## src/rtl/hub_port_tx.sv

```systemverilog
// ============================================================================
// hub_port_tx
// ----------------------------------------------------------------------------
// Serial transmit side of one HUB port. Takes payload bytes from the HUB
// switching logic over a valid/ready handshake and serialises them onto a
// single idle-low wire, one bit per clock. Each frame is an 8-bit start
// frame delimiter (SFD, bit[0] first) followed by the payload bytes,
// each sent LSB-first.
//
// Optional feature macro: HUB_TX_IFG_EN
//   defined   -> after every frame end (normal or aborted) the line is held
//                low with s_ready=0 for IFG_CYCLES cycles before IDLE.
//   undefined -> no inter-frame gap state; the block returns to IDLE
//                directly and is ready again in the frame_done cycle.
//
// Parameters
//   SFD         start frame delimiter pattern, sent bit[0] first
//   IFG_CYCLES  forced idle cycles after each frame (HUB_TX_IFG_EN only)
//
// Ports
//   clk         in   port clock, one line bit per cycle
//   reset       in   synchronous active-high reset
//   s_data      in   payload byte
//   s_valid     in   s_data/s_last are valid
//   s_last      in   byte is the final byte of the frame
//   s_ready     out  byte is accepted this cycle when s_valid is high
//   tx          out  registered serial line
//   busy        out  high from the cycle after frame accept until IDLE
//   frame_done  out  one-cycle pulse after the last payload bit
//   underrun    out  one-cycle pulse when a frame is aborted for lack of data
// ============================================================================
module hub_port_tx #(
    parameter logic [7:0] SFD = 8'b11010101
`ifdef HUB_TX_IFG_EN
    ,
    parameter int unsigned IFG_CYCLES = 12
`endif
) (
    input  logic       clk,
    input  logic       reset,
    input  logic [7:0] s_data,
    input  logic       s_valid,
    input  logic       s_last,
    output logic       s_ready,
    output logic       tx,
    output logic       busy,
    output logic       frame_done,
    output logic       underrun
);

    typedef enum logic [1:0] {
        ST_IDLE,
        ST_SFD,
        ST_DATA
`ifdef HUB_TX_IFG_EN
        ,
        ST_IFG
`endif
    } state_t;

`ifdef HUB_TX_IFG_EN
    localparam int unsigned IFG_W = (IFG_CYCLES > 1) ? $clog2(IFG_CYCLES + 1) : 1;

    logic [IFG_W-1:0] r_ifgCnt;
`endif

    state_t      r_state;
    logic [7:0]  r_byte;
    logic        r_last;
    logic [2:0]  r_bitCnt;
    logic        r_ready;
    logic        r_tx;
    logic        r_busy;
    logic        r_frameDone;
    logic        r_underrun;

    logic        w_accept;
    logic [2:0]  w_nextCnt;

    assign w_accept  = s_valid & r_ready;
    assign w_nextCnt = r_bitCnt + 3'd1;

    assign s_ready    = r_ready;
    assign tx         = r_tx;
    assign busy       = r_busy;
    assign frame_done = r_frameDone;
    assign underrun   = r_underrun;

    // Single registered FSM. r_bitCnt always names the bit that is currently
    // on the line (SFD bit in ST_SFD, payload bit in ST_DATA), so the value
    // loaded into r_tx at each edge is the bit at index r_bitCnt+1, or bit 0
    // of the next field when the current field ends. s_ready is computed one
    // cycle ahead so that it is high exactly while bit7 of a non-last byte
    // is on the line, letting the next byte follow with no gap.
    always_ff @(posedge clk) begin
        if (reset) begin
            r_state     <= ST_IDLE;
            r_byte      <= 8'd0;
            r_last      <= 1'b0;
            r_bitCnt    <= 3'd0;
            r_ready     <= 1'b0;
            r_tx        <= 1'b0;
            r_busy      <= 1'b0;
            r_frameDone <= 1'b0;
            r_underrun  <= 1'b0;
`ifdef HUB_TX_IFG_EN
            r_ifgCnt    <= '0;
`endif
        end else begin
            r_frameDone <= 1'b0;
            r_underrun  <= 1'b0;

            case (r_state)
                ST_IDLE: begin
                    r_tx    <= 1'b0;
                    r_ready <= 1'b1;
                    if (w_accept) begin
                        r_byte   <= s_data;
                        r_last   <= s_last;
                        r_tx     <= SFD[0];
                        r_bitCnt <= 3'd0;
                        r_ready  <= 1'b0;
                        r_busy   <= 1'b1;
                        r_state  <= ST_SFD;
                    end
                end

                ST_SFD: begin
                    if (r_bitCnt == 3'd7) begin
                        r_tx     <= r_byte[0];
                        r_bitCnt <= 3'd0;
                        r_state  <= ST_DATA;
                    end else begin
                        r_tx     <= SFD[w_nextCnt];
                        r_bitCnt <= w_nextCnt;
                    end
                end

                ST_DATA: begin
                    if (r_bitCnt != 3'd7) begin
                        r_tx     <= r_byte[w_nextCnt];
                        r_bitCnt <= w_nextCnt;
                        r_ready  <= (w_nextCnt == 3'd7) && !r_last;
                    end else if (w_accept) begin
                        // Next byte of the same frame follows immediately.
                        r_byte   <= s_data;
                        r_last   <= s_last;
                        r_tx     <= s_data[0];
                        r_bitCnt <= 3'd0;
                        r_ready  <= 1'b0;
                    end else begin
                        // Either the last byte finished or the source ran dry.
                        r_tx        <= 1'b0;
                        r_bitCnt    <= 3'd0;
                        r_frameDone <= r_last;
                        r_underrun  <= !r_last;
`ifdef HUB_TX_IFG_EN
                        r_ready     <= 1'b0;
                        r_ifgCnt    <= '0;
                        r_state     <= ST_IFG;
`else
                        r_ready     <= 1'b1;
                        r_busy      <= 1'b0;
                        r_state     <= ST_IDLE;
`endif
                    end
                end

`ifdef HUB_TX_IFG_EN
                // The pulse cycle counts as gap step 0; the block leaves IFG
                // after IFG_CYCLES further low cycles with s_ready held low.
                ST_IFG: begin
                    r_tx    <= 1'b0;
                    r_ready <= 1'b0;
                    if (r_ifgCnt == IFG_W'(IFG_CYCLES)) begin
                        r_ready <= 1'b1;
                        r_busy  <= 1'b0;
                        r_state <= ST_IDLE;
                    end else begin
                        r_ifgCnt <= r_ifgCnt + 1'b1;
                    end
                end
`endif

                default: begin
                    r_tx    <= 1'b0;
                    r_ready <= 1'b0;
                    r_busy  <= 1'b0;
                    r_state <= ST_IDLE;
                end
            endcase
        end
    end

endmodule

```

## config.mk

```make
export PLATFORM = ihp-sg13g2
export DESIGN_NAME = hub_port_tx
export DESIGN_NICKNAME = d
export VERILOG_FILES = /design/src/rtl/hub_port_tx.sv
export SDC_FILE = /design/constraint.sdc
export NUM_CORES = 1
export LEC_CHECK = 0
export BUFFER_PORTS_ARGS = -buffer_cell sg13g2_buf_1
export CORE_MARGIN = 20
export CORE_UTILIZATION = 37
export DETAILED_ROUTE_END_ITERATION = 6
export SYNTH_ARGS = -nofsm -noshare
export SYNTH_HDL_FRONTEND = slang
export SYNTH_SLANG_ARGS = --single-unit
export TNS_END_PERCENT = 5
```

## constraint.sdc

```tcl
create_clock -name clk -period 1.1 [get_ports clk]
set_input_delay 0.22 -clock clk [delete_from_list [all_inputs] [get_ports clk]]
set_output_delay 0.22 -clock clk [all_outputs]
set_load 0.02 [all_outputs]
```

==> impl_metrics.tcl, run 1 <==
set metrics [dict create \
    antenna_found_initial 0 \
    critPathMaxFanout 8 \
    clock-root-buffer "buf_4" \
    synth.distinct_cells 27 \
    rsz0062_at_grt "false" \
    dr_total_vias 852 \
    slowest_delay_ns 0.23 \
    postCtsHoldBufs 0 \
    drt_iter0_drc 20 \
    crit_slowest_cell "dfrbpq_2" \
    worst_setup_path_start_kind "register" \
    drive_above_1_share_pct 11.5 \
    ant_nets 0 \
    overflow 0 \
    grt_pass1_wl_um 5390 \
    worst_ir_drop_vdd_mv 5.33 \
    yosysTopAreaCellShare_pct 49.0 \
    wl_um 3090 \
    route.metal4.wl_um 51 \
    synthCells 111 \
    crit_chain "nand3b_1 -> a21o_1 -> buf_1 -> nand2_1 -> a21oi_2" \
    r2r_cells 5 \
    power_density_mw_per_mm2 656 \
    wl_metal3_um 1390 \
    grt_pass1_vias 871 \
    grt_max_degree 9 \
    nFillCells 309 \
    path_clk_slew_ns 0.04 \
    synth_area_mm2 0.00190 \
    hp-class "in -> reg" \
    place_ws_ns 0.0939 \
    clock-sinks 19 \
    timing.rr.start "r_state[0]" \
    cap_violations 0 \
    drv_fanout 0 \
    drc_errors 0 \
    end_kind "register" \
    crit_type "reg -> reg" \
    fin_area_mm2 0.00218 \
    final-setup-viol-count 0 \
    hold_start "s_data[1]" \
    path_delay_family "simple AND/OR/NAND/NOR gates" \
    yosys-top-cells-area "dfrbpq_1 (49%), nand2_1 (8.4%), a21oi_2 (7.6%)" \
    die_h_um 112 \
    whs_endpoint "r_byte[1]" \
    reg2reg_to "r_byte[6]" \
    hold-path-cell-count 3 \
    critPathRequiredTime_ns 1.16 \
    coreArea_mm2 0.00487 \
    drt_pre_antenna_iters 4 \
    dieWidth_um 112 \
    dpl_cell_area_mm2 0.00210 \
    cts_tree "done" \
    critPathArrivalTime_ns 1.04 \
    layout_commonest_cell "buf_1" \
    rows 18 \
    p_leak_nw 172 \
    wl_per_cell_um 19.8 \
    diodes 0 \
    path_buf_inv 1 \
    final_cells 156 \
    finalMaxSlewViolations 0 \
    numPlacedInstances 150 \
    status "finished clean" \
    clock_latency_ns 0.19 \
    fin_setup_tns_ns 0 \
    grtUsageTotal_pct 4.01 \
    tritoncts.num_buffers 5 \
    tightest_slew_ns 0.223 \
    fin_skew_ns 0.00272 \
    yosysTopAreaCell "dfrbpq_1" \
    start_util_pct 39.1 \
    n_tap_cell 0 \
    fin_nets 169 \
    numPortBuffers 16 \
    hold_viol 0 \
    wl_metal2_um 1650 \
    mostFrequentLayoutCells "buf_1 (27), nand2_1 (22), tiehi (19)" \
    gp_congestion 0.490 \
    layout_min_cycle_time_ns 0.974 \
    maxSlewHeadroom_pct 91.1 \
    ys_seq_elements 19 \
    max_freq_ghz 1.03 \
    area_growth_pct 14.8 \
    htreeDepth 2 \
    setup_slack_ns 0.126 \
    yosysWarnings 1 \
    topRoutingLayerUsed "Metal4" \
    via_per_inst 5.46 \
    die-area_mm2 0.0125 \
    period_share_pct 88.6 \
    avgSynthCellArea_um2 17.1 \
    pin_count 17 \
    clk_path_buf_depth 2 \
    total_power_mw 1.43 \
    reg2reg_slack_ns 0.13 \
    dp_hpwl_um 2460 \
    synth-seq-area-share_pct 49.0 \
]
## flip-flops by register name, indices dropped and copies added (netlist names)
register,count
r_last,1
r_state,2
frame_done,1
tx,1
r_bitCnt,3
busy,1
r_byte,8
underrun,1
s_ready,1
## worst max-delay path by stage
| stage | from | end | depth (start not counted) | slack (ns) |
|---|---|---|---|---|
| after floorplan | r_bitCnt[0] | r_byte[5] | 7 | 0.21 |
| after global placement | s_valid | r_byte[6] | 6 | 0.11 |
| after detailed placement | s_valid | r_byte[6] | 6 | 0.09 |
| after CTS | r_state[0] | r_byte[6] | 5 | 0.08 |
| after global routing | r_state[0] | r_bitCnt[2] | 5 | 0.03 |
| final | r_state[0] | r_byte[6] | 5 | 0.13 |
## cell type report
type	count	area [µm²]	area share, %
Timing Repair Buffer	28	205	9.39
Inverter	5	27.2	1.25
Sequential cell	19	933	42.7
Tie cell	19	138	6.32
Clock buffer	5	72.6	3.33
Clock inverter	1	5.44	0.249
Multi-Input combinational cell	79	802	36.7
## per-stage QoR
step | hold WS (ns) | util (%)
final | 0.202 | 44.9
after floorplan | 0.253 | -
after detailed placement | 0.290 | 43.2
after global placement | 0.279 | 43.2
after CTS | 0.194 | 44.8
after global routing | 0.189 | 44.9
## tightest hold or removal path, stage by stage
cell	delay, ns
buf_1	0.05
nand2_1	0.04
a21oi_2	0.04
## timing repair
item                                    4_1_cts  5_1_grt
endpoints found under the hold margin         0        0
setup buffers                                 0        0
resized for setup                             0        1
endpoints found under the setup margin        0        1
## synthesized netlist by cell type
cell type	n
nand3_1	2
nor2_1	7
nor2b_1	2
buf_8	1
nand3b_1	3
buf_4	4
o21ai_1	4
a21oi_2	10
nand2_1	22
mux2_2	1
nor4_1	2
mux4_1	1
nand4_1	3
buf_16	1
tiehi	1
nor3_1	1
xnor2_1	1
or3_1	2
nand2b_1	5
or2_1	1
a21oi_1	7
and2_1	1
a21o_1	2
a22oi_1	2
inv_1	5
buf_1	1
dfrbpq_1	19
## kinds of logic (layout without fill, tap and decap cells)
logic type	after synthesis	count (layout)	synth area share, %
compound gates	25	25	15.4
xor+xnor	1	1	0.763
buf+inv	12	39	8.49
flops	19	19	49.0
mux	2	2	3.05
other cells	1	19	0.382
simple gates	51	51	23.0
## per-layer routing
metal / track usage (%) / vias up
Metal5: 0 / -
Metal4: 0 / 0
Metal3: 6.22 / 12
Metal2: 10.4 / 377
Metal1: - / 463
## report_power, final
group	total (mW)	switching (mW)	internal (mW)
Sequential	0.989	0.0139	0.975
Clock	0.319	0.149	0.169
Combinational	0.126	0.0728	0.0528
Total	1.43	0.236	1.20
Note: power is estimated with default switching activity, not from simulation.
==> run 2, diff against run 1 <==
--- a/config.mk
+++ b/config.mk
@@ -5,10 +5,10 @@
 export SDC_FILE = /design/constraint.sdc
 export NUM_CORES = 1
 export LEC_CHECK = 0
-export BUFFER_PORTS_ARGS = -buffer_cell sg13g2_buf_1
 export CORE_MARGIN = 20
 export CORE_UTILIZATION = 37
 export DETAILED_ROUTE_END_ITERATION = 6
+export DONT_BUFFER_PORTS = 1
 export SYNTH_ARGS = -nofsm -noshare
 export SYNTH_HDL_FRONTEND = slang
 export SYNTH_SLANG_ARGS = --single-unit
==> run 2 against run 1 <==
Global-route usage is 0.36 points lower. First-iteration DRC count grew to 2.8 times the previous value. Via count is 7.9% lower. Clock skew is 0.0040 ns higher. Clock-buffer cell count stayed put. Critical endpoint is now r_byte[2]. Wire length is 1.6% lower. Die area stayed put.
==> impl_metrics.tcl, run 2 (synthesis gave the netlist of run 1 again) <==
set metrics [dict create \
    rsz0062_at_grt "false" \
    fin_skew_ns 0.00676 \
    numPlacedInstances 133 \
    tightest_slew_ns 0.221 \
    fin_nets 152 \
    power_density_mw_per_mm2 690 \
    top_regs "r_byte (8), r_bitCnt (3), r_state (2)" \
    end_kind "register" \
    r2r_cells 5 \
    cts_tree "done" \
    crit_chain "nand3_1 -> a21o_1 -> buf_1 -> nand2_1 -> a21oi_2" \
    final_cells 139 \
    reg2reg_to "r_byte[2]" \
    drt_iter0_drc 55 \
    wl_um 3040 \
    drive_above_1_share_pct 12.2 \
    status "finished clean" \
    slowest_delay_ns 0.21 \
    coreArea_mm2 0.00487 \
    gp_congestion 0.494 \
    wl_per_cell_um 21.9 \
    final-setup-viol-count 0 \
    rows 18 \
    dpl_cell_area_mm2 0.00198 \
    finalMaxSlewViolations 0 \
    area_growth_pct 8.21 \
    critPathMaxFanout 8 \
    start_util_pct 39.1 \
    fin_hold_ws_ns 0.0808 \
    grt_max_degree 21 \
    crit_slowest_cell "nand3_1" \
    hp-class "in -> reg" \
    antenna_found_initial 0 \
    period_share_pct 90.8 \
    top_register "r_byte" \
    fin_area_mm2 0.00206 \
    ant_nets 0 \
    grt_pass1_wl_um 4900 \
    p_leak_nw 178 \
    diodes 0 \
    grtUsageTotal_pct 3.65 \
    dp_hpwl_um 2390 \
    cts_setup_buffers 0 \
    die_h_um 112 \
    drc_errors 0 \
    dr_total_vias 785 \
    numPortBuffers 0 \
    cts_resized 0 \
    cap_violations 0 \
    path_clk_slew_ns 0.04 \
    pin_count 17 \
    n_tap_cell 0 \
    largest_reg_flops 8 \
    worst_setup_path_start_kind "register" \
    timing.rr.start "r_bitCnt[0]" \
    fin_setup_tns_ns 0 \
    postCtsHoldBufs 0 \
    clock-sinks 19 \
    clock_latency_ns 0.19 \
    htreeDepth 2 \
    tritoncts.num_buffers 5 \
    grt_pass1_vias 834 \
    worst_ir_drop_vdd_mv 7.55 \
    layout_commonest_cell "nand2_1" \
    layout_min_cycle_time_ns 0.999 \
    die-area_mm2 0.0125 \
    via_per_inst 5.65 \
    max_freq_ghz 1.00 \
    critPathArrivalTime_ns 1.07 \
    drt_pre_antenna_iters 4 \
    mostFrequentLayoutCells "nand2_1 (22), dfrbpq_1 (19), tiehi (19)" \
    path_buf_inv 1 \
    hold_start "reset" \
    critPathRequiredTime_ns 1.17 \
    overflow 0 \
    dieWidth_um 112 \
    hold_viol 0 \
    clk_path_buf_depth 2 \
    hold-path-cell-count 1 \
    reg2reg_slack_ns 0.10 \
    whs_endpoint "r_byte[7]" \
    crit_type "reg -> reg" \
    clock-root-buffer "buf_4" \
    drv_fanout 0 \
    path_delay_family "simple AND/OR/NAND/NOR gates" \
    maxSlewHeadroom_pct 91.2 \
]
[run 2: cell types whose count changed in the layout (fill, tap and decap cells not counted)]
cell      before  now
buf_1         27   10
dfrbpq_2       1    0
dfrbpq_1      18   19
[run 2: per-stage QoR]
stage,utilization [%],worst slack [ns],total power [mW]
after global placement,40.7,0.151,1.10
final,42.3,0.101,1.42
after floorplan,-,0.211,1.10
after CTS,42.3,0.103,1.43
after detailed placement,40.7,0.130,1.10
after global routing,42.3,0.0201,1.46
[run 2: report_power, final]
| part | internal [mW] | switching (mW) |
|---|---|---|
| Sequential | 0.973 | 0.0159 |
| Clock | 0.170 | 0.156 |
| Combinational | 0.0442 | 0.0597 |
[run 2: worst max-delay path by stage]
stage / startpoint / endpoint / slack [ns] / cells past startpoint
after detailed placement: r_bitCnt[0] / r_byte[4] / 0.13 / 5
final: r_bitCnt[0] / r_byte[2] / 0.10 / 5
after floorplan: r_bitCnt[0] / r_byte[5] / 0.21 / 7
after global placement: r_bitCnt[2] / r_byte[0] / 0.15 / 5
after CTS: r_bitCnt[0] / r_byte[2] / 0.10 / 5
after global routing: r_bitCnt[0] / r_byte[5] / 0.02 / 5
[run 2: worst register-to-register path, stage delays in order, from the launching register on]
cell and delay (ns):
dfrbpq_1 0.19, nand3_1 0.21, a21o_1 0.18, buf_1 0.14, nand2_1 0.09, a21oi_2 0.06
[run 2: area by class of cell]
type / instances / area [µm²]
repair buffers: 11 / 81.6
multi-input cells: 79 / 802
clock buffers: 5 / 72.6
inverters: 5 / 27.2
clock inverters: 1 / 5.44
tie cells: 19 / 138
fillers: 325 / 2810
flip-flops and latches: 19 / 931
[run 2: routing by layer]
| layer | part of all wire (%) | wire [µm] | global-route usage, % | up-vias |
|---|---|---|---|---|
| Metal5 | 0.16 | 5 | 0 | - |
| Metal4 | 1.1 | 32 | 0 | 2 |
| Metal3 | 45 | 1380 | 5.99 | 14 |
| Metal2 | 53 | 1620 | 8.99 | 336 |
| Metal1 | - | - | - | 433 |
==> run 3, diff against run 2 <==
--- a/config.mk
+++ b/config.mk
@@ -7,8 +7,10 @@
 export LEC_CHECK = 0
 export CORE_MARGIN = 20
 export CORE_UTILIZATION = 37
+export CTS_BUF_LIST = sg13g2_buf_2 sg13g2_buf_4 sg13g2_buf_8
 export DETAILED_ROUTE_END_ITERATION = 6
 export DONT_BUFFER_PORTS = 1
+export GPL_TIMING_DRIVEN = 0
 export SYNTH_ARGS = -nofsm -noshare
 export SYNTH_HDL_FRONTEND = slang
 export SYNTH_SLANG_ARGS = --single-unit
==> run 3 against run 2 <==
Critical path depth rose by 4. Maximum frequency fell by 3.8%. Die area did not move.
==> impl_metrics.tcl, run 3 (synthesis gave the netlist of run 1 again) <==
set metrics [dict create \
    drv_fanout 0 \
    end_kind "register" \
    nFillCells 306 \
    fin_setup_tns_ns 0 \
    area_growth_pct 18.2 \
    worst_ir_drop_vdd_mv 5.26 \
    final_cells 144 \
    drive_above_1_share_pct 24.3 \
    via_per_inst 5.60 \
    fin_hold_ws_ns 0.139 \
    die-area_mm2 0.0125 \
    wl_um 3240 \
    setup_slack_ns 0.0614 \
    slowest_delay_ns 0.20 \
    crit_type "reg -> reg" \
    max_freq_ghz 0.963 \
    pin_count 17 \
    maxSlewHeadroom_pct 90.9 \
    tightest_slew_ns 0.228 \
    dr_total_vias 806 \
    seqCellArea_um2 933 \
    drt_pre_antenna_iters 4 \
    gp_congestion 0.493 \
    largest_reg_flops 8 \
    power_density_mw_per_mm2 646 \
    top_register "r_byte" \
    n_tap_cell 0 \
    top_regs "r_byte (8), r_bitCnt (3), r_state (2)" \
    dieWidth_um 112 \
    worst_setup_path_start_kind "register" \
    grt_pass1_wl_um 5150 \
    numPortBuffers 0 \
    power_switching_mw 0.239 \
    fin_area_mm2 0.00225 \
    wl_per_cell_um 22.5 \
    grt_max_degree 9 \
    route.metal4.wl_um 60 \
    numPlacedInstances 135 \
    rows 18 \
    utilization_pct 46.2 \
    dpl_cell_area_mm2 0.00208 \
    mostFrequentLayoutCells "tiehi (19), dfrbpq_1 (18), nand2_1 (16)" \
    finalMaxSlewViolations 0 \
    layout_min_cycle_time_ns 1.04 \
    fin_skew_ns 0.00276 \
    path_clk_slew_ns 0.04 \
    ant_nets 0 \
    die_h_um 112 \
    reg2reg_slack_ns 0.06 \
    drc_errors 0 \
    clock-root-buffer "buf_4" \
    overflow 0 \
    clk_path_buf_depth 2 \
    critPathRequiredTime_ns 1.16 \
    htreeDepth 2 \
    cap_violations 0 \
    final-setup-viol-count 0 \
    critPathArrivalTime_ns 1.10 \
    grtUsageTotal_pct 3.84 \
    multi_input_area_um2 829 \
    hp-class "in -> reg" \
    switching_share_pct 16.4 \
    p_seq_share_pct 68.7 \
    drt_iter0_drc 84 \
    diodes 0 \
    hold_viol 0 \
    wl_metal2_um 1670 \
    wl_metal3_um 1500 \
    antenna_found_initial 0 \
    postCtsHoldBufs 0 \
    grt_pass1_vias 816 \
    critPathMaxFanout 8 \
    clock_latency_ns 0.18 \
    total_power_mw 1.45 \
    layout_commonest_cell "tiehi" \
    tritoncts.num_buffers 5 \
    path_buf_inv 5 \
    p_leak_nw 173 \
    period_share_pct 94.4 \
    power_frac_clock_pct 21.8 \
    p_int_mw 1.21 \
    clock-sinks 19 \
    status "finished clean" \
    coreArea_mm2 0.00487 \
    cts_tree "done" \
    dp_hpwl_um 2470 \
    start_util_pct 39.1 \
    path_delay_family "buffers and inverters" \
    place_ws_ns -0.204 \
    crit_chain "buf_16 -> buf_8 -> nand3_1 -> buf_4 -> a21o_1 -> buf_4 -> buf_8 -> nand2_1 -> a21oi_2" \
    crit_slowest_cell "dfrbpq_2" \
    fin_nets 157 \
    comb_power_share_pct 9.5 \
    rsz0062_at_grt "false" \
]
run 3: cell count changes in the layout (fill, tap and decap cells not counted), moves of 3 or more:
cell / before / now
buf_4: 5 / 10
nand2_2: 0 / 6
nand2_1: 22 / 16
buf_1: 10 / 5
buf_8: 0 / 3
run 3: power by group through the flow:
stage          combinational (mW)  clock [mW]  sequential (mW)
3_3_place_gp                0.113           0             1.01
4_1_cts                     0.125       0.334            0.997
6_report                    0.138       0.317            0.998
2_1_floorplan              0.0981           0             1.00
5_1_grt                     0.151       0.355             1.00
3_5_place_dp                0.121           0             1.01
run 3: layout make-up:
class | count | area share [%]
Buffer | 7 | 5.97
Clock buffer | 5 | 3.23
Clock inverter | 1 | 0.242
Inverter | 5 | 1.21
Multi-Input combinational cell | 79 | 36.9
Sequential cell | 19 | 41.5
Tie cell | 19 | 6.13
Timing Repair Buffer | 9 | 4.84
run 3: final timing paths:
| path | start | to | cells after the start |
|---|---|---|---|
| setup / recovery | r_bitCnt[0] | r_byte[5] | 9 |
| hold / removal | s_data[1] | r_byte[1] | 2 |
| setup reg to reg | r_bitCnt[0] | r_byte[5] | 9 |
| hold reg to reg | r_last | underrun | 1 |
run 3: repair_timing:
action | in CTS | in global routing
resized for setup | 6 | 11
pin swaps | 0 | 1
setup buffers | 1 | 2
setup endpoints to repair | 14 | 17
run 3: layer usage:
layer | part of all wire (%) | track usage, % | up-vias
Metal1 | - | - | 442
Metal2 | 52 | 9.54 | 342
Metal3 | 46 | 6.25 | 22
Metal4 | 1.9 | 0 | 0
Metal5 | 0 | 0 | -
